[config.mk]
export PLATFORM = ihp-sg13g2
export DESIGN_NAME = psum_acc_buffer_flat
export DESIGN_NICKNAME = d
export VERILOG_FILES = /design/src/rtl/cnn_acc_pkg.sv /design/src/rtl/psum_acc_buffer_if.sv /design/src/rtl/psum_requant.sv /design/src/rtl/psum_acc_buffer.sv /design/src/flat_wrapper.sv
export SDC_FILE = /design/constraint.sdc
export NUM_CORES = 1
export LEC_CHECK = 0
export ABC_AREA = 1
export BUFFER_PORTS_ARGS = -buffer_cell sg13g2_buf_2
export CAP_MARGIN = 20
export CORE_ASPECT_RATIO = 1.1
export CORE_MARGIN = 25
export CORE_UTILIZATION = 50
export DETAILED_ROUTE_END_ITERATION = 6
export HOLD_SLACK_MARGIN = 0.1
export PLACE_DENSITY_LB_ADDON = 0.15
export SYNTH_ARGS = -nofsm -noshare
export SYNTH_HDL_FRONTEND = slang
export SYNTH_SLANG_ARGS = --single-unit
[constraint.sdc]
create_clock -name clk -period 2.7 [get_ports clk]
set_clock_uncertainty 0.15 [all_clocks]
set_input_delay 0.54 -clock clk [delete_from_list [all_inputs] [get_ports clk]]
set_output_delay 0.54 -clock clk [all_outputs]
set_load 0.005 [all_outputs]
[src/rtl/cnn_acc_pkg.sv]
// Shared types, default widths and saturation helpers for the CNN accelerator datapath.
package cnn_acc_pkg;

  localparam int unsigned PsumWidth = 16;
  localparam int unsigned AccWidth  = 24;
  localparam int unsigned OutWidth  = 8;
  localparam int unsigned Depth     = 16;
  localparam int unsigned Shift     = 8;

  typedef enum logic [1:0] {
    StIdle  = 2'd0,
    StAccum = 2'd1,
    StDrain = 2'd2
  } acc_state_t;

  // Clamp a wide signed value to the signed range of a w-bit word.
  function automatic logic signed [63:0] sat_to(input logic signed [63:0] v,
                                                input int unsigned w);
    logic signed [63:0] hi;
    logic signed [63:0] lo;
    hi = (64'sd1 <<< (w - 1)) - 64'sd1;
    lo = -(64'sd1 <<< (w - 1));
    if (v > hi) return hi;
    if (v < lo) return lo;
    return v;
  endfunction

  function automatic logic signed [63:0] sat_acc(input logic signed [63:0] v,
                                                 input int unsigned w);
    return sat_to(v, w);
  endfunction

  function automatic logic signed [63:0] sat_out(input logic signed [63:0] v,
                                                 input int unsigned w);
    return sat_to(v, w);
  endfunction

endpackage

[src/rtl/psum_acc_buffer_if.sv]
// Tile-control, psum input and drain handshake bundle of psum_acc_buffer.
interface psum_acc_buffer_if
  import cnn_acc_pkg::*;
#(
  parameter int unsigned PSUM_WIDTH = PsumWidth,
  parameter int unsigned OUT_WIDTH  = OutWidth
);
  logic                         start;
  logic [7:0]                   num_pass;
  logic                         psum_valid;
  logic signed [PSUM_WIDTH-1:0] psum_in;
  logic                         busy;
  logic                         out_valid;
  logic                         out_ready;
  logic signed [OUT_WIDTH-1:0]  out_data;
  logic                         out_last;
  logic                         done;

  modport master (
    output start, num_pass, psum_valid, psum_in, out_ready,
    input  busy, out_valid, out_data, out_last, done
  );

  modport slave (
    input  start, num_pass, psum_valid, psum_in, out_ready,
    output busy, out_valid, out_data, out_last, done
  );
endinterface

[src/rtl/psum_requant.sv]
// Combinational requantizer: arithmetic shift, optional ReLU, output saturation.
// ReLU is enabled by defining PSUM_ACC_RELU_EN.
module psum_requant
  import cnn_acc_pkg::*;
#(
  parameter int unsigned ACC_WIDTH = AccWidth,
  parameter int unsigned OUT_WIDTH = OutWidth,
  parameter int unsigned SHIFT     = Shift
) (
  input  logic signed [ACC_WIDTH-1:0] i_acc,
  output logic signed [OUT_WIDTH-1:0] o_data
);
  logic signed [63:0] w_shift;
  logic signed [63:0] w_rect;

  always_comb begin
    w_shift = 64'(i_acc) >>> SHIFT;
`ifdef PSUM_ACC_RELU_EN
    w_rect = (w_shift < 64'sd0) ? 64'sd0 : w_shift;
`else
    w_rect = w_shift;
`endif
    o_data = OUT_WIDTH'(sat_out(w_rect, OUT_WIDTH));
  end
endmodule

[src/rtl/psum_acc_buffer.sv]
// Accumulates a PE column's psum stream over several passes, then drains requantized results.
// Define PSUM_ACC_RELU_EN to clamp negative outputs to zero.
module psum_acc_buffer
  import cnn_acc_pkg::*;
#(
  parameter int unsigned PSUM_WIDTH = PsumWidth,
  parameter int unsigned ACC_WIDTH  = AccWidth,
  parameter int unsigned OUT_WIDTH  = OutWidth,
  parameter int unsigned DEPTH      = Depth,
  parameter int unsigned SHIFT      = Shift
) (
  input logic                clk,
  input logic                rst_n,
  psum_acc_buffer_if.slave   bus
);
  localparam int unsigned AW = $clog2(DEPTH);

  acc_state_t                  r_state;
  logic [AW-1:0]               r_wr_ptr;
  logic [AW-1:0]               r_rd_ptr;
  logic [7:0]                  r_pass_cnt;
  logic [7:0]                  r_num_pass;
  logic                        r_done;
  logic signed [ACC_WIDTH-1:0] r_buf [DEPTH];

  logic                        w_wr_en;
  logic                        w_wrap;
  logic                        w_last_pass;
  logic                        w_accept;
  logic                        w_rd_last;
  logic signed [63:0]          w_sum;
  logic signed [ACC_WIDTH-1:0] w_new;
  logic signed [ACC_WIDTH-1:0] w_rd_acc;
  logic signed [OUT_WIDTH-1:0] w_req;

  always_comb begin
    w_wr_en     = (r_state == StAccum) && bus.psum_valid;
    w_wrap      = (r_wr_ptr == AW'(DEPTH - 1));
    w_last_pass = (r_pass_cnt == r_num_pass - 8'd1);
    w_accept    = (r_state == StDrain) && bus.out_ready;
    w_rd_last   = (r_rd_ptr == AW'(DEPTH - 1));
    w_sum       = 64'(r_buf[r_wr_ptr]) + 64'(bus.psum_in);
    // First pass overwrites, so stale data from a previous tile never leaks in.
    if (r_pass_cnt == 8'd0) w_new = ACC_WIDTH'(64'(bus.psum_in));
    else                    w_new = ACC_WIDTH'(sat_acc(w_sum, ACC_WIDTH));
    w_rd_acc    = r_buf[r_rd_ptr];
  end

  always_ff @(posedge clk) begin
    if (w_wr_en) r_buf[r_wr_ptr] <= w_new;
  end

  always_ff @(posedge clk or negedge rst_n) begin
    if (!rst_n) begin
      r_state    <= StIdle;
      r_wr_ptr   <= '0;
      r_rd_ptr   <= '0;
      r_pass_cnt <= '0;
      r_num_pass <= '0;
      r_done     <= 1'b0;
    end else begin
      r_done <= 1'b0;
      unique case (r_state)
        StIdle: begin
          if (bus.start) begin
            r_state    <= StAccum;
            r_num_pass <= (bus.num_pass == 8'd0) ? 8'd1 : bus.num_pass;
            r_wr_ptr   <= '0;
            r_rd_ptr   <= '0;
            r_pass_cnt <= '0;
          end
        end
        StAccum: begin
          if (w_wr_en) begin
            r_wr_ptr <= r_wr_ptr + AW'(1);
            if (w_wrap) begin
              r_pass_cnt <= r_pass_cnt + 8'd1;
              if (w_last_pass) r_state <= StDrain;
            end
          end
        end
        StDrain: begin
          if (w_accept) begin
            r_rd_ptr <= r_rd_ptr + AW'(1);
            if (w_rd_last) begin
              r_state <= StIdle;
              r_done  <= 1'b1;
            end
          end
        end
        default: r_state <= StIdle;
      endcase
    end
  end

  psum_requant #(
    .ACC_WIDTH (ACC_WIDTH),
    .OUT_WIDTH (OUT_WIDTH),
    .SHIFT     (SHIFT)
  ) u_requant (
    .i_acc  (w_rd_acc),
    .o_data (w_req)
  );

  assign bus.busy      = (r_state != StIdle);
  assign bus.out_valid = (r_state == StDrain);
  assign bus.out_data  = (r_state == StDrain) ? w_req : '0;
  assign bus.out_last  = (r_state == StDrain) && w_rd_last;
  assign bus.done      = r_done;
endmodule

[src/flat_wrapper.sv]
// flat-port wrapper written by rule: the top's interface ports become plain ports
module psum_acc_buffer_flat import cnn_acc_pkg::*;
#(
  parameter int unsigned PSUM_WIDTH = PsumWidth,
  parameter int unsigned ACC_WIDTH  = AccWidth,
  parameter int unsigned OUT_WIDTH  = OutWidth,
  parameter int unsigned DEPTH      = Depth,
  parameter int unsigned SHIFT      = Shift
)
  (clk, rst_n, bus_start, bus_num_pass, bus_psum_valid, bus_psum_in, bus_out_ready, bus_busy, bus_out_valid, bus_out_data, bus_out_last, bus_done);
  psum_acc_buffer_if #(.PSUM_WIDTH(PSUM_WIDTH), .OUT_WIDTH(OUT_WIDTH)) bus_i ();
  input logic clk;
  input logic rst_n;
  input wire logic [$bits(bus_i.start)-1:0] bus_start;
  input wire logic [$bits(bus_i.num_pass)-1:0] bus_num_pass;
  input wire logic [$bits(bus_i.psum_valid)-1:0] bus_psum_valid;
  input wire logic [$bits(bus_i.psum_in)-1:0] bus_psum_in;
  input wire logic [$bits(bus_i.out_ready)-1:0] bus_out_ready;
  output wire logic [$bits(bus_i.busy)-1:0] bus_busy;
  output wire logic [$bits(bus_i.out_valid)-1:0] bus_out_valid;
  output wire logic [$bits(bus_i.out_data)-1:0] bus_out_data;
  output wire logic [$bits(bus_i.out_last)-1:0] bus_out_last;
  output wire logic [$bits(bus_i.done)-1:0] bus_done;
  assign bus_i.start = bus_start;
  assign bus_i.num_pass = bus_num_pass;
  assign bus_i.psum_valid = bus_psum_valid;
  assign bus_i.psum_in = bus_psum_in;
  assign bus_i.out_ready = bus_out_ready;
  assign bus_busy = bus_i.busy;
  assign bus_out_valid = bus_i.out_valid;
  assign bus_out_data = bus_i.out_data;
  assign bus_out_last = bus_i.out_last;
  assign bus_done = bus_i.done;
  psum_acc_buffer #(.PSUM_WIDTH(PSUM_WIDTH), .ACC_WIDTH(ACC_WIDTH), .OUT_WIDTH(OUT_WIDTH), .DEPTH(DEPTH), .SHIFT(SHIFT)) u_core (.clk(clk), .rst_n(rst_n), .bus(bus_i));
endmodule
[ihp-sg13g2_excerpts/config.mk]
# Some lines of ihp-sg13g2/config.mk
# A value set with ?= is a default, which the design's own settings replace.
export DONT_USE_CELLS += \
sg13g2_lgcp_1 \
sg13g2_sighold \
sg13g2_slgcp_1 \
sg13g2_dfrbp_2
export MIN_ROUTING_LAYER    ?= Metal2
export MAX_ROUTING_LAYER    ?= Metal5
[ihp-sg13g2_excerpts/tech.lef]
# Some lines of ihp-sg13g2/lef/sg13g2_tech.lef
LAYER Metal1
  TYPE ROUTING ;
  DIRECTION HORIZONTAL ;
  PITCH 0.42 ;
  WIDTH 0.16 ;
END Metal1
LAYER Metal2
  TYPE ROUTING ;
  DIRECTION VERTICAL ;
  PITCH 0.48 ;
  WIDTH 0.20 ;
END Metal2
LAYER Metal3
  TYPE ROUTING ;
  DIRECTION HORIZONTAL ;
  PITCH 0.42 ;
  WIDTH 0.20 ;
END Metal3
LAYER Metal4
  TYPE ROUTING ;
  DIRECTION VERTICAL ;
  PITCH 0.48 ;
  WIDTH 0.20 ;
END Metal4
LAYER Metal5
  TYPE ROUTING ;
  DIRECTION HORIZONTAL ;
  PITCH 0.42 ;
  WIDTH 0.20 ;
END Metal5
# Some lines of ihp-sg13g2/lef/sg13g2_stdcell.lef
SITE CoreSite
  CLASS CORE ;
  SIZE 0.48 BY 3.78 ;
END CoreSite
[ihp-sg13g2_excerpts/setRC.tcl]
# Some lines of ihp-sg13g2/setRC.tcl
# kohm/um and pF/um, for estimates until the routed wires are extracted.
set_layer_rc -layer Metal2 -resistance 2.53519E-03 -capacitance 1.69121E-04
set_layer_rc -layer Metal3 -resistance 1.54329E-03 -capacitance 1.82832E-04
set_layer_rc -layer Metal4 -resistance 6.31424E-04 -capacitance 1.66454E-04
set_layer_rc -layer Metal5 -resistance 6.84051E-04 -capacitance 8.57431E-05
set_wire_rc -signal -resistance 2.07259E-03 -capacitance 1.73072E-04
set_wire_rc -clock -resistance 2.48603E-03 -capacitance 1.44812E-04
[ihp-sg13g2_excerpts/cells.lib]
/* Excerpt of the cell library that the flow read, with its values unchanged. It holds, for a
   selection of cell families, the type with the most instances after synthesis of run 1. It also
   covers part of the worst setup path after layout of run 1. Delay tables are given for some arcs
   of that path. Of an arc's conditions, only those that set its delay on the path are kept. The
   other tables are samples, cut to their first index points. Other cells, attributes and tables are
   omitted. */
/* ihp-sg13g2/lib/sg13g2_stdcell_typ_1p20V_25C.lib */
library (sg13g2_stdcell_typ_1p20V_25C) {
  delay_model : table_lookup;
  capacitive_load_unit (1,pf);
  leakage_power_unit : "1pW";
  time_unit : "1ns";
  voltage_unit : "1V";
  nom_temperature : 25;
  nom_voltage : 1.2;
  operating_conditions (sg13g2_stdcell_typ_1p20V_25C) {
    process : 1;
    temperature : 25;
    voltage : 1.2;
  }
  lu_table_template (TIMING_DELAY_7x7ds1) {
    variable_1 : input_net_transition;
    variable_2 : total_output_net_capacitance;
  }
  power_lut_template (passive_POWER_7x1ds1) {
    variable_1 : input_transition_time;
  }
  cell (sg13g2_dfrbpq_1) {
    area : 48.9888;
    cell_leakage_power : 510.516;
    pin (Q) {
      direction : "output";
      function : "IQ";
      max_capacitance : 0.3;
    }
    pin (CLK) {
      direction : "input";
      capacitance : 0.00276968;
      internal_power () {
        rise_power (passive_POWER_7x1ds1) {
          index_1 ("0.0186, 0.0966, 0.174");
          values ( \
            "0.0110468, 0.0106605, 0.0106869" \
          );
        }
      }
    }
    pin (D) {
      direction : "input";
      capacitance : 0.00141962;
    }
    pin (RESET_B) {
      direction : "input";
      capacitance : 0.00508666;
    }
    ff (IQ,IQN) {
      clear : "RESET_B'";
      clocked_on : "CLK";
      next_state : "D";
    }
  }
  cell (sg13g2_inv_1) {
    area : 5.4432;
    cell_leakage_power : 63.0032;
    pin (Y) {
      direction : "output";
      function : "!(A)";
      max_capacitance : 0.3;
    }
    pin (A) {
      direction : "input";
      capacitance : 0.00286745;
    }
  }
  cell (sg13g2_nand2_2) {
    area : 10.8864;
    pin (Y) {
      direction : "output";
      function : "!(A*B)";
      max_capacitance : 0.6;
      timing () {
        related_pin : "A";
        timing_sense : negative_unate;
        timing_type : combinational;
        cell_rise (TIMING_DELAY_7x7ds1) {
          index_1 ("0.0186, 0.0966, 0.174, 0.3294, 0.6408, 1.263, 2.5074");
          index_2 ("0.001, 0.0468, 0.078, 0.1296, 0.216, 0.36, 0.6");
          values ( \
            "0.0204448, 0.0866931, 0.130066, 0.201709, 0.321519, 0.521535, 0.854174", \
            "0.0389719, 0.129352, 0.17423, 0.246253, 0.366263, 0.566894, 0.898911", \
            "0.0479238, 0.162963, 0.213153, 0.287989, 0.408361, 0.608127, 0.94122", \
            "0.0586559, 0.215349, 0.278572, 0.365618, 0.493871, 0.696396, 1.0294", \
            "0.0700427, 0.290943, 0.376267, 0.490198, 0.644725, 0.866484, 1.20814", \
            "0.0791267, 0.387389, 0.510154, 0.665455, 0.870482, 1.14542, 1.53377", \
            "0.0791996, 0.503868, 0.678895, 0.90381, 1.19155, 1.56492, 2.05927" \
          );
        }
      }
    }
    pin (A) {
      direction : "input";
      capacitance : 0.00559162;
    }
    pin (B) {
      direction : "input";
      capacitance : 0.00571313;
    }
  }
  cell (sg13g2_nand3_1) {
    area : 9.072;
    cell_leakage_power : 87.1848;
    pin (Y) {
      direction : "output";
      function : "!(A*B*C)";
      max_capacitance : 0.3;
    }
    pin (A) {
      direction : "input";
      capacitance : 0.00287977;
    }
    pin (B) {
      direction : "input";
      capacitance : 0.00300949;
    }
    pin (C) {
      direction : "input";
      capacitance : 0.00297917;
    }
  }
  cell (sg13g2_o21ai_1) {
    area : 9.072;
    cell_leakage_power : 126.64;
    pin (Y) {
      direction : "output";
      function : "!((A1+A2)*B1)";
      max_capacitance : 0.3;
      timing () {
        related_pin : "B1";
        timing_sense : negative_unate;
        timing_type : combinational;
        when : "(!A1 * A2)";
        cell_rise (TIMING_DELAY_7x7ds1) {
          index_1 ("0.0186, 0.0966, 0.174, 0.3294, 0.6408, 1.263, 2.5074");
          index_2 ("0.001, 0.0234, 0.039, 0.0648, 0.108, 0.18, 0.3");
          values ( \
            "0.0262113, 0.103863, 0.156151, 0.242507, 0.386914, 0.627693, 1.0289", \
            "0.049992, 0.147256, 0.200681, 0.287231, 0.43188, 0.672791, 1.0747", \
            "0.0625123, 0.18345, 0.241251, 0.329751, 0.474512, 0.715363, 1.11694", \
            "0.0802571, 0.241576, 0.311932, 0.411152, 0.56194, 0.803997, 1.20556", \
            "0.103777, 0.328262, 0.421662, 0.547293, 0.722422, 0.979961, 1.38616", \
            "0.13537, 0.446501, 0.576663, 0.744918, 0.972709, 1.28196, 1.72688", \
            "0.176977, 0.604649, 0.788552, 1.02673, 1.33513, 1.7471, 2.29607" \
          );
        }
      }
    }
    pin (A1) {
      direction : "input";
      capacitance : 0.00337155;
    }
    pin (A2) {
      direction : "input";
      capacitance : 0.0033406;
    }
    pin (B1) {
      direction : "input";
      capacitance : 0.00320963;
    }
  }
}
=== The excerpt's cells in the synthesized netlist of run 1 ===
{| class="wikitable"
|+ Instances and area
! cell type !! count !! total area (sq um)
|-
| nand3_1 || 487 || 4,418.1
|-
| dfrbpq_1 || 411 || 20,134.4
|-
| inv_1 || 334 || 1,818.0
|-
| o21ai_1 || 300 || 2,721.6
|-
| nand2_2 || 94 || 1,023.3
|-
| types not in the excerpt (29) || 1,442 || 14,583.7
|-
| all cells || 3,068 || 44,699.1
|}

=== Worst setup path after layout of run 1, arc by arc ===
With extracted wires. A load is pins plus wire; the timer also models wire resistance, so a delay can differ from the table's value at that load.

* Path kind: reg-to-reg
* Clock arrival at the launching flip-flop: 0.2946 ns

{| class="wikitable"
|+ Arcs
! cell type !! arc !! edges !! input wire delay (ns) !! input slew (ns) !! fanout !! load (pF) !! arc delay (ns)
|-
| dfrbpq_2 || CLK -> Q || rise -> rise || 0.0000 || 0.0253 || 7 || 0.0619 || 0.2627
|-
| nor2_2 || A -> Y || rise -> fall || 0.0015 || 0.1323 || 2 || 0.0194 || 0.0958
|-
| buf_8 || A -> X || fall -> fall || 0.0002 || 0.0633 || 4 || 0.0336 || 0.0957
|-
| buf_8 || A -> X || fall -> fall || 0.0008 || 0.0287 || 8 || 0.0504 || 0.0844
|-
| a22oi_1 || A1 -> Y || fall -> rise || 0.0022 || 0.0338 || 1 || 0.0044 || 0.0796
|-
| a21oi_1 || A2 -> Y || rise -> fall || 0.0000 || 0.0781 || 1 || 0.0055 || 0.0859
|-
| nor2_1 || B -> Y || fall -> rise || 0.0001 || 0.0590 || 1 || 0.0109 || 0.1086
|-
| nand2_2 || B -> Y || rise -> fall || 0.0002 || 0.1093 || 2 || 0.0126 || 0.0888
|-
| xnor2_1 || A -> Y || fall -> rise || 0.0002 || 0.0560 || 2 || 0.0104 || 0.1238
|-
| nand2_2 || B -> Y || rise -> fall || 0.0001 || 0.1141 || 2 || 0.0077 || 0.0774
|-
| nand3_1 || C -> Y || fall -> rise || 0.0001 || 0.0560 || 2 || 0.0155 || 0.0917
|-
| nand3_1 || A -> Y || rise -> fall || 0.0003 || 0.0845 || 1 || 0.0072 || 0.1062
|-
| [... 13 more ...] || -- || -- || -- || -- || -- || -- || --
|-
| nand3_1 || A -> Y || rise -> fall || 0.0001 || 0.0380 || 1 || 0.0063 || 0.0829
|-
| nand2_2 || A -> Y || fall -> rise || 0.0000 || 0.0773 || 2 || 0.0071 || 0.0457
|-
| nand3_1 || C -> Y || rise -> fall || 0.0000 || 0.0364 || 2 || 0.0120 || 0.1302
|-
| nand3_1 || A -> Y || fall -> rise || 0.0001 || 0.1376 || 2 || 0.0139 || 0.1100
|-
| buf_8 || A -> X || rise -> rise || 0.0001 || 0.0882 || 7 || 0.0777 || 0.1192
|-
| buf_16 || A -> X || rise -> rise || 0.0027 || 0.0525 || 7 || 0.0569 || 0.0832
|-
| nand2_2 || A -> Y || rise -> fall || 0.0001 || 0.0287 || 1 || 0.0059 || 0.0416
|-
| nand2_2 || B -> Y || fall -> rise || 0.0000 || 0.0360 || 4 || 0.0316 || 0.0764
|-
| buf_1 || A -> X || rise -> rise || 0.0006 || 0.0772 || 1 || 0.0068 || 0.0919
|-
| buf_2 || A -> X || rise -> rise || 0.0001 || 0.0385 || 2 || 0.0119 || 0.0823
|-
| nand3_1 || A -> Y || rise -> fall || 0.0002 || 0.0355 || 1 || 0.0042 || 0.0693
|-
| o21ai_1 || B1 -> Y || fall -> rise || 0.0000 || 0.0653 || 1 || 0.0055 || 0.0584
|}

* Arrival: 3.3466 ns
* Required time: 2.7035 ns
* Slack: -0.6431 ns

==> run_results.csv, run 1 <==
group,metric,value,unit
setup_path,reg2reg_from,"u_core.r_wr_ptr[0]$_DFFE_PN0P_",
yosys,syn_avg_cell_area,14.6,um^2
timing,relSlewSlack,84.3,%
placed_design,dp_worst_setup_slack,-0.596,ns
clock_tree,cts_root_buf,"buf_16",
timing,rsz0062_at_grt,"yes",
cells_and_area,final_cell_mix,"527 x buf_1, 487 x nand3_1, 411 x nand2_1, 407 x dfrbpq_1, 384 x tiehi",
pwr,pwr-share-seq,42.0,%
yosys,synth_cell_types,34,
pwr,leakage,2420,nW
setup_path,path_class,"reg -> reg",
pwr,p_int,21.2,mW
setup_path,critical_path.max_stage_delay,0.26,ns
floorplan,core_region_area,0.0882,mm^2
clock_tree,cts_tree,"built",
min_path,hold_class,"reg -> reg",
pwr,comb_power_share,40.6,%
global_routing,track_usage,12.6,%
clock_tree,cts_inserted_buffers,61,
timing,fin_crit_sh,124,%
status,violations,"setup timing",
placed_design,globalplace.congestion,0.493,
placed_design,placed_area,0.0500,mm^2
timing,finalSetupTns,-220.13,ns
timing,layout_setup_ws,-0.643,ns
timing,worstMarginPinSlew,0.394,ns
setup_path,critPathCaptureType,"register",
floorplan,dieHeight,364,um
timing,period_minus_slack,3.34,ns
global_routing,grt_pass1_wl,178,mm
setup_path,r2r_slack,-0.64,ns
setup_path,timing.rr.end,"u_core.r_buf[1][6]$_DFFE_PP_",
timing,clock.fmax,299,MHz
placed_design,dp_hpwl,90.8,mm
pwr,power_density,572,mW/mm^2
timing,fanout_violations,0,
route,initialDrtViolationCount,1878,
timing,hold_viol,0,
cells_and_area,syn2layout_area_growth,22.7,%
route,wl_per_cell,29.8,um
flow_run,cap_violations,0,
setup_path,arrival,3.35,ns
setup_path,crit_top_cell,"nand2_2",
clock_tree,path_clk_slew,0.03,ns
floorplan,n_tap_cell,0,
global_routing,grt_pass1_vias,23942,
route,viasPerCell,6.20,
cells_and_area,post-route-cell-area,0.0549,mm^2
floorplan,initial_core_util,50.7,%
floorplan,row_count,82,
yosys,synth.cell_area,0.0447,mm^2
global_routing,antenna_found_initial,0,
setup_path,cp.required,2.70,ns
pwr,swShare,32.4,%
floorplan,die_w,335,um
pwr,total_power,31.4,mW
floorplan,fp.dieArea,0.122,mm^2
clock_tree,clockBufferDepth,3,
timing,fin_hold_ws,0.149,ns
yosys,yosys_warnings,1,
route,drt.antenna.violating_nets,0,
clock_tree,clock-sinks,411,
route,via_count,25050,
cells_and_area,final_common_cell,"buf_1",
yosys,synth-seq-cells,411,
route,wl,120,mm
yosys,yosysSeqAreaShare,45.0,%
timing,finalSetupViolCount,391,
yosys,synthCells,3068,
pwr,vdd_drop_max,19.8,mV
setup_path,path_max_fanout,8,
route,firstDrtPassIters,5,
setup_path,critical_path.endpoint,"u_core.r_buf[1][6]$_DFFE_PP_",
cells_and_area,drive_gt1_share,13.4,%
placed_design,io_buffers,40,
pwr,power_frac_clock,17.3,%
route,drc,0,
setup_path,cp-startpoint,"u_core.r_wr_ptr[0]$_DFFE_PN0P_",
setup_path,reg2reg_depth,36,
cells_and_area,antenna_cells,0,
setup_path,crit_path_top_delay_cell,"dfrbpq_2",
cells_and_area,fill_cells,4688,
pwr,p_sw,10.2,mW
floorplan,io_pins,41,
global_routing,grt_overflow_total,0,
cells_and_area,nets,4065,
timing,drv_slew,0,
clock_tree,cts_max_level,3,
setup_path,cp-start-kind,"register",
global_routing,grt_max_degree,9,
status,outcome,"complete, but fails checks",
clock_tree,clkLatencyLatePin,0.30,ns
[sequential cells by signal, indices dropped and copies added (netlist names)]
name,cells
u_core.bus.done,1
u_core.r_rd_ptr,4
u_core.r_pass_cnt,8
u_core.r_state,2
u_core.r_buf,384
u_core.r_wr_ptr,4
u_core.r_num_pass,8
[worst min-delay path by stage]
stage / from / endpoint / cells past startpoint
detailed placement: u_core.r_buf[9][6]$_DFFE_PP_ / u_core.r_buf[9][6]$_DFFE_PP_ / 2
global placement: u_core.r_buf[2][6]$_DFFE_PP_ / u_core.r_buf[2][6]$_DFFE_PP_ / 2
CTS: u_core.r_buf[11][4]$_DFFE_PP_ / u_core.r_buf[11][4]$_DFFE_PP_ / 2
floorplan: u_core.r_buf[10][0]$_DFFE_PP_ / u_core.r_buf[10][0]$_DFFE_PP_ / 2
global route: u_core.r_buf[13][4]$_DFFE_PP_ / u_core.r_buf[13][4]$_DFFE_PP_ / 2
finish: u_core.r_buf[5][7]$_DFFE_PP_ / u_core.r_buf[5][7]$_DFFE_PP_ / 2
[repair_timing]
action,CTS,global route
hold buffers,0,0
resized for setup,82,54
setup endpoints to repair,391,391
hold endpoints to repair,0,0
setup buffers,94,39
pin swaps,27,43
[layer usage]
| metal | track usage [%] | routed length [um] | vias to the layer above |
|---|---|---|---|
| Metal4 | 1.35 | 10300 | 43 |
| Metal1 | - | - | 12165 |
| Metal2 | 31.1 | 59100 | 11506 |
| Metal5 | 0 | 341 | - |
| Metal3 | 19.3 | 50600 | 1336 |
[worst max-delay path, delay by kind of cell, from the launching register on]
kind / cells / cell delay, ns
buffers and inverters: 6 / 0.55
flip-flops: 1 / 0.26
AND/OR/NAND/NOR: 26 / 1.89
XOR/XNOR: 1 / 0.12
AO/OA/AOI/OAI: 3 / 0.23
[power by group through the flow]
stage | clock network [mW] | logic [mW] | registers [mW]
2_1_floorplan | 0 | 8.23 | 12.7
3_3_place_gp | 0 | 10.9 | 13.1
3_5_place_dp | 0 | 11.1 | 13.2
4_1_cts | 5.44 | 12.1 | 13.2
5_1_grt | 5.66 | 13.8 | 13.4
6_report | 5.44 | 12.8 | 13.2
[final cells by class]
| type | count | area [um^2] | area share, % |
|---|---|---|---|
| clock buffers | 66 | 2990 | 5.46 |
| repair buffers | 823 | 8440 | 15.4 |
| tie cells | 384 | 2790 | 5.08 |
| multi-input cells | 2011 | 18600 | 33.8 |
| inverters | 344 | 1940 | 3.54 |
| flip-flops and latches | 411 | 20100 | 36.7 |
[synth_stat cells (all sizes together)]
library cell	n	area, um^2
mux2	6	109
or2	3	27.2
inv	344	1930
a21o	5	63.5
nand3b	2	25.4
nand2b	70	635
tiehi	1	7.26
xnor2	24	348
o21ai	300	2720
and2	10	90.7
nand3	487	4420
dfrbpq	411	20100
buf	301	4300
nor4	4	43.5
nor2	95	740
a221oi	15	218
nor3	17	154
xor2	7	102
nor2b	12	109
a22oi	203	2200
nand2	529	4180
or4	20	290
nand4	5	54.4
a21oi	197	1790
[per-stage QoR]
stage | std cells | utilization (%)
after floorplan | 3451 | -
after global placement | 3853 | 56.7
after detailed placement | 3853 | 56.7
after CTS | 4011 | 61.5
after global routing | 4039 | 62.2
final | 4039 | 62.2
[cells by family after synthesis]
| kind of cell | after synthesis | synth area share (%) |
|---|---|---|
| compound gates | 720 | 15.7 |
| xor+xnor | 31 | 1.01 |
| buf+inv | 645 | 13.9 |
| flops | 411 | 45.0 |
| mux | 6 | 0.244 |
| other cells | 1 | 0.0162 |
| simple gates | 1254 | 24.1 |
Power figures use the tool's default switching activity.
==> inputs of run 2 (changes only) <==
--- a/config.mk
+++ b/config.mk
@@ -12,6 +12,7 @@
 export CORE_MARGIN = 25
 export CORE_UTILIZATION = 50
 export DETAILED_ROUTE_END_ITERATION = 6
+export GPL_TIMING_DRIVEN = 0
 export HOLD_SLACK_MARGIN = 0.1
 export PLACE_DENSITY_LB_ADDON = 0.15
 export SYNTH_ARGS = -nofsm -noshare
==> run 2 against run 1 <==
The run still ends with setup timing unresolved; sequential power hardly changed; routed wire length is 28% higher; register-to-register slack worse by 0.53 ns; maximum frequency is 14% lower; sequential share of layout area is 2.0 points lower; worst hold slack worse by 0.0054 ns; first-iteration DRC count is 78% higher; cell count is 1.0% lower; via count is 8.2% higher; critical path type unchanged.
==> run_results.csv, run 2 (synthesis results as in run 1) <==
group,metric,value,unit
clock_tree,clock-sinks,411,
setup_path,timing.rr.end,"u_core.r_buf[9][0]$_DFFE_PP_",
setup_path,reg2reg_from,"u_core.r_wr_ptr[0]$_DFFE_PN0P_",
global_routing,grt_max_degree,9,
cells_and_area,drive_gt1_share,15.1,%
cells_and_area,fill_cells,4384,
global_routing,grt_pass1_vias,24842,
clock_tree,clockBufferDepth,3,
timing,clock.fmax,258,MHz
cells_and_area,antenna_cells,0,
cells_and_area,syn2layout_area_growth,29.7,%
setup_path,arrival,3.90,ns
global_routing,antenna_found_initial,0,
setup_path,cp-start-kind,"register",
cells_and_area,largest_reg_flops,384,
floorplan,core_region_area,0.0882,mm^2
pwr,vdd_drop_max,15.4,mV
route,drc,0,
pwr,power_frac_clock,16.0,%
placed_design,placed_area,0.0497,mm^2
pwr,swShare,33.0,%
setup_path,path_max_fanout,8,
setup_path,path_class,"reg -> reg",
global_routing,track_usage,16.0,%
clock_tree,cts_hold_repair.buffers,0,
clock_tree,cts_max_level,3,
floorplan,die_w,335,um
timing,drv_slew,0,
timing,worstMarginPinSlew,0.542,ns
cells_and_area,final_common_cell,"nand3_1",
clock_tree,clkLatencyLatePin,0.30,ns
min_path,hold_class,"reg -> reg",
timing,period_minus_slack,3.88,ns
setup_path,cp.required,2.72,ns
floorplan,io_pins,41,
placed_design,io_buffers,39,
setup_path,critical_path.max_stage_delay,0.26,ns
timing,rsz0062_at_grt,"yes",
status,violations,"setup timing",
cells_and_area,top_register,"u_core.r_buf",
cells_and_area,final_cell_mix,"487 x nand3_1, 418 x nand2_1, 409 x dfrbpq_1, 399 x buf_1, 384 x tiehi",
placed_design,dp_worst_setup_slack,-3.90,ns
pwr,pwr-share-seq,38.3,%
min_path,worstHoldStart,"u_core.r_buf[14][0]$_DFFE_PP_",
clock_tree,cts_inserted_buffers,61,
global_routing,grt_pass1_wl,213,mm
status,outcome,"complete, but fails checks",
floorplan,dieHeight,364,um
clock_tree,cts_tree,"built",
floorplan,initial_core_util,50.7,%
cells_and_area,post-route-cell-area,0.0580,mm^2
route,firstDrtPassIters,5,
route,wl,154,mm
setup_path,critPathCaptureType,"register",
setup_path,r2r_slack,-1.18,ns
clock_tree,path_clk_slew,0.03,ns
pwr,p_sw,11.4,mW
cells_and_area,top_regs,"u_core.r_buf: 384 flops, u_core.r_num_pass: 8 flops, u_core.r_pass_cnt: 8 flops",
global_routing,grt_overflow_total,0,
min_path,whs_endpoint,"u_core.r_buf[14][0]$_DFFE_PP_",
route,initialDrtViolationCount,3342,
timing,relSlewSlack,78.4,%
route,wl_per_cell,38.6,um
setup_path,crit_path_top_delay_cell,"or4_1",
cells_and_area,nets,4024,
placed_design,globalplace.congestion,0.523,
floorplan,n_tap_cell,0,
pwr,power_density,596,mW/mm^2
pwr,comb_power_share,45.8,%
clock_tree,cts_root_buf,"buf_16",
timing,fanout_violations,0,
pwr,leakage,2330,nW
route,via_count,27094,
min_path,min_path_cells,2,
route,drt.antenna.violating_nets,0,
setup_path,reg2reg_depth,39,
timing,fin_crit_sh,144,%
timing,layout_setup_ws,-1.18,ns
route,viasPerCell,6.78,
floorplan,fp.dieArea,0.122,mm^2
placed_design,dp_hpwl,118,mm
cells_and_area,post-route-util,65.7,%
setup_path,crit_top_cell,"buf_16",
timing,hold_viol,0,
pwr,p_int,23.1,mW
floorplan,row_count,82,
flow_run,cap_violations,0,
timing,finalSetupViolCount,404,
run 2: cell types whose count changed in the layout (fill, tap and decap cells not counted), sizes merged:
cell / previous run / this run
buf: 889 / 848
run 2: per-stage QoR:
step	std cells	TNS (ns)	hold WS, ns	power (mW)
after floorplan	3451	-36.98	0.122	20.9
after global placement	3490	-322.30	0.136	23.9
after detailed placement	3730	-1368.10	0.135	24.9
after CTS	3937	-388.33	0.138	33.1
after global routing	3998	-491.79	0.156	35.7
final	3998	-422.53	0.143	34.5
run 2: worst max path at each step:
stage | startpoint | endpoint | slack (ns) | cells past startpoint
4_1_cts | u_core.r_wr_ptr[1]$_DFFE_PN0P_ | u_core.r_buf[10][13]$_DFFE_PP_ | -1.09 | 39
6_report | u_core.r_wr_ptr[0]$_DFFE_PN0P_ | u_core.r_buf[9][0]$_DFFE_PP_ | -1.18 | 39
3_5_place_dp | u_core.r_wr_ptr[0]$_DFFE_PN0P_ | u_core.r_buf[6][18]$_DFFE_PP_ | -3.90 | 38
3_3_place_gp | u_core.r_wr_ptr[0]$_DFFE_PN0P_ | u_core.r_buf[14][13]$_DFFE_PP_ | -0.94 | 34
5_1_grt | u_core.r_wr_ptr[1]$_DFFE_PN0P_ | u_core.r_buf[10][11]$_DFFE_PP_ | -1.37 | 44
2_1_floorplan | u_core.r_wr_ptr[0]$_DFFE_PN0P_ | u_core.r_buf[10][10]$_DFFE_PP_ | -0.14 | 40
run 2: critical path, delay by kind of cell, from the launching register on:
| kind | cells | cell delay (ns) |
|---|---|---|
| and+or+nand+nor | 8 | 0.83 |
| DFF | 1 | 0.20 |
| xor gates and xnor gates | 1 | 0.16 |
| buffers and inverters | 27 | 2.10 |
| AOI/OAI and AO/OA | 3 | 0.29 |
run 2: layer usage:
layer   track usage [%]  vias up  routed length (um)  part of all wire [%]
Metal5            0.612        -                2770                   1.8
Metal4             4.00      177               22600                    15
Metal3             24.7     2392               65100                    42
Metal2             36.3    12421               63900                    41
Metal1                -    12104                   -                     -
run 2: timing repair:
item | 4_1_cts | 5_1_grt
pin swaps | 50 | 69
setup buffers | 147 | 100
resized for setup | 396 | 93
setup endpoints to repair | 395 | 404
endpoints found under the hold margin | 0 | 0
run 2: power groups by stage:
stage / registers, mW / logic, mW / clock network [mW]
global placement: 13.1 / 10.8 / 0
detailed placement: 13.2 / 11.7 / 0
floorplan: 12.7 / 8.23 / 0
finish: 13.2 / 15.8 / 5.51
CTS: 13.1 / 14.5 / 5.46
global route: 13.4 / 16.7 / 5.67
run 2: layout make-up:
cell class,count,area (um^2),share of cell area [%]
tie,384,2790,4.81
multi-input combinational,2011,18500,31.8
clock buffer,66,2990,5.16
timing repair buffer,490,7090,12.2
sequential,411,20100,34.7
inverter,344,1940,3.34
buffer,292,4590,7.92
==> inputs of run 3 (changes only) <==
--- a/config.mk
+++ b/config.mk
@@ -13,8 +13,7 @@
 export CORE_UTILIZATION = 50
 export DETAILED_ROUTE_END_ITERATION = 6
 export GPL_TIMING_DRIVEN = 0
-export HOLD_SLACK_MARGIN = 0.1
-export PLACE_DENSITY_LB_ADDON = 0.15
+export PLACE_DENSITY = 0.8
 export SYNTH_ARGS = -nofsm -noshare
 export SYNTH_HDL_FRONTEND = slang
 export SYNTH_SLANG_ARGS = --single-unit
==> run 3 against run 2 <==
The run still ends with setup timing unresolved; highest routed layer unchanged; largest power group unchanged; sequential power hardly changed; global-route usage decreased by 0.78 points; flip-flop and latch count unchanged; routed wire length is 0.69% lower.
==> run_results.csv, run 3 (synthesis results as in run 1) <==
group,metric,value,unit
status,outcome,"complete, but fails checks",
status,violations,"setup timing",
flow_run,cap_violations,0,
cells_and_area,top_register,"u_core.r_buf",
cells_and_area,largest_reg_flops,384,
floorplan,die_w,335,um
timing,relSlewSlack,80.6,%
global_routing,grt_max_degree,9,
clock_tree,cts_tree,"built",
route,firstDrtPassIters,5,
timing,finalSetupViolCount,391,
pwr,power_density,598,mW/mm^2
floorplan,n_tap_cell,0,
route,drt.antenna.violating_nets,0,
cells_and_area,nets,4012,
setup_path,reg2reg_from,"u_core.r_wr_ptr[0]$_DFFE_PN0P_",
clock_tree,cts_hold_repair.buffers,0,
timing,fanout_violations,0,
clock_tree,clock-sinks,411,
floorplan,core_region_area,0.0882,mm^2
global_routing,grt_pass1_wl,205,mm
setup_path,path_max_fanout,8,
placed_design,io_buffers,39,
floorplan,fp.dieArea,0.122,mm^2
route,wl,153,mm
clock_tree,cts_root_buf,"buf_16",
cells_and_area,drive_gt1_share,17.0,%
route,via_count,27590,
clock_tree,cts_inserted_buffers,61,
placed_design,placed_area,0.0497,mm^2
floorplan,initial_core_util,50.7,%
route,initialDrtViolationCount,3843,
placed_design,dp_cells,3729,
placed_design,dp_hpwl,109,mm
placed_design,globalplace.congestion,0.528,
setup_path,reg2reg_depth,35,
pwr,vdd_drop_max,17.7,mV
placed_design,dp_worst_setup_slack,-3.86,ns
timing,period_minus_slack,3.97,ns
cells_and_area,top_regs,"u_core.r_buf: 384 flops, u_core.r_num_pass: 8 flops, u_core.r_pass_cnt: 8 flops",
floorplan,row_count,82,
global_routing,grt_overflow_total,0,
cells_and_area,final_common_cell,"nand3_1",
setup_path,path_class,"reg -> reg",
timing,layout_setup_ws,-1.27,ns
min_path,min_path_cells,2,
timing,clock.fmax,252,MHz
global_routing,track_usage,15.3,%
global_routing,grt_pass1_vias,24619,
setup_path,critPathCaptureType,"register",
timing,fin_crit_sh,147,%
clock_tree,clkLatencyLatePin,0.29,ns
timing,rsz0062_at_grt,"yes",
pwr,leakage,2370,nW
setup_path,cp.required,2.71,ns
route,drc,0,
clock_tree,cts_max_level,3,
cells_and_area,post-route-cell-area,0.0588,mm^2
floorplan,dieHeight,364,um
clock_tree,path_clk_slew,0.02,ns
setup_path,cp-start-kind,"register",
setup_path,crit_top_cell,"buf_16",
cells_and_area,instances_no_fill,3986,
min_path,whs_endpoint,"u_core.r_buf[13][0]$_DFFE_PP_",
cells_and_area,syn2layout_area_growth,31.5,%
setup_path,critical_path.max_stage_delay,0.34,ns
timing,drv_slew,0,
min_path,hold_class,"reg -> reg",
setup_path,timing.rr.end,"u_core.r_buf[10][22]$_DFFE_PP_",
min_path,worstHoldStart,"u_core.r_buf[13][0]$_DFFE_PP_",
route,viasPerCell,6.92,
cells_and_area,post-route-util,66.7,%
setup_path,arrival,3.99,ns
floorplan,io_pins,41,
cells_and_area,final_cell_mix,"487 x nand3_1, 417 x nand2_1, 406 x dfrbpq_1, 384 x tiehi, 339 x buf_1",
cells_and_area,antenna_cells,0,
timing,hold_viol,0,
global_routing,antenna_found_initial,0,
timing,worstMarginPinSlew,0.487,ns
setup_path,crit_path_top_delay_cell,"or4_1",
setup_path,r2r_slack,-1.27,ns
clock_tree,clockBufferDepth,3,
route,wl_per_cell,38.5,um
run 3: changes by cell type in the layout (fill, tap and decap cells not counted), sizes merged:
cell,previous run,this run
buf,848,836
run 3: metal layers:
| metal | up-vias | wire (um) | track usage [%] |
|---|---|---|---|
| Metal5 | - | 2220 | 0.250 |
| Metal4 | 264 | 28600 | 4.81 |
| Metal3 | 2844 | 62600 | 23.3 |
| Metal2 | 12410 | 59900 | 34.2 |
| Metal1 | 12072 | - | - |
run 3: stage by stage:
step	total power, mW	hold WS [ns]	setup TNS (ns)
after global placement	23.8	0.133	-328.39
final	35.2	0.147	-436.09
after floorplan	20.9	0.122	-36.98
after detailed placement	24.7	0.135	-1343.33
after global routing	36.2	0.155	-496.18
after CTS	32.2	0.143	-393.10
run 3: power by group:
part,internal (mW),total (mW),switching [mW]
clock,3.55,5.49,1.93
combinational,8.07,16.4,8.31
sequential,11.9,13.3,1.43
total,23.5,35.2,11.7
run 3: final cells by class:
class / instances / area, um^2
fill: 4006 / 29400
sequential: 411 / 20100
multi-input combinational: 2011 / 18600
timing repair buffer: 483 / 7560
buffer: 287 / 4810
clock buffer: 66 / 2990
tie: 384 / 2790
inverter: 344 / 1950
run 3: worst max-delay path by stage:
stage | start | to | slack, ns | depth (start not counted)
2_1_floorplan | u_core.r_wr_ptr[0]$_DFFE_PN0P_ | u_core.r_buf[10][10]$_DFFE_PP_ | -0.14 | 40
6_report | u_core.r_wr_ptr[0]$_DFFE_PN0P_ | u_core.r_buf[10][22]$_DFFE_PP_ | -1.27 | 35
4_1_cts | u_core.r_wr_ptr[1]$_DFFE_PN0P_ | u_core.r_buf[7][21]$_DFFE_PP_ | -1.11 | 40
5_1_grt | u_core.r_wr_ptr[0]$_DFFE_PN0P_ | u_core.r_buf[5][19]$_DFFE_PP_ | -1.42 | 37
3_3_place_gp | u_core.r_wr_ptr[0]$_DFFE_PN0P_ | u_core.r_buf[7][21]$_DFFE_PP_ | -1.0 | 27
3_5_place_dp | u_core.r_wr_ptr[0]$_DFFE_PN0P_ | u_core.r_buf[7][21]$_DFFE_PP_ | -3.86 | 38
run 3: repair_timing:
| action | CTS | global route |
|---|---|---|
| setup buffers | 113 | 120 |
| resized for setup | 328 | 313 |
| cloned | 0 | 0 |
| pin swaps | 38 | 78 |
| endpoints found under the setup margin | 395 | 404 |
run 3: worst max-delay path: cells and delay by family (launching register included):
family,cells,cell delay (ns)
AO/OA/AOI/OAI,4,0.58
buffers and inverters,23,1.96
flip-flops,1,0.20
AND/OR/NAND/NOR,8,0.95
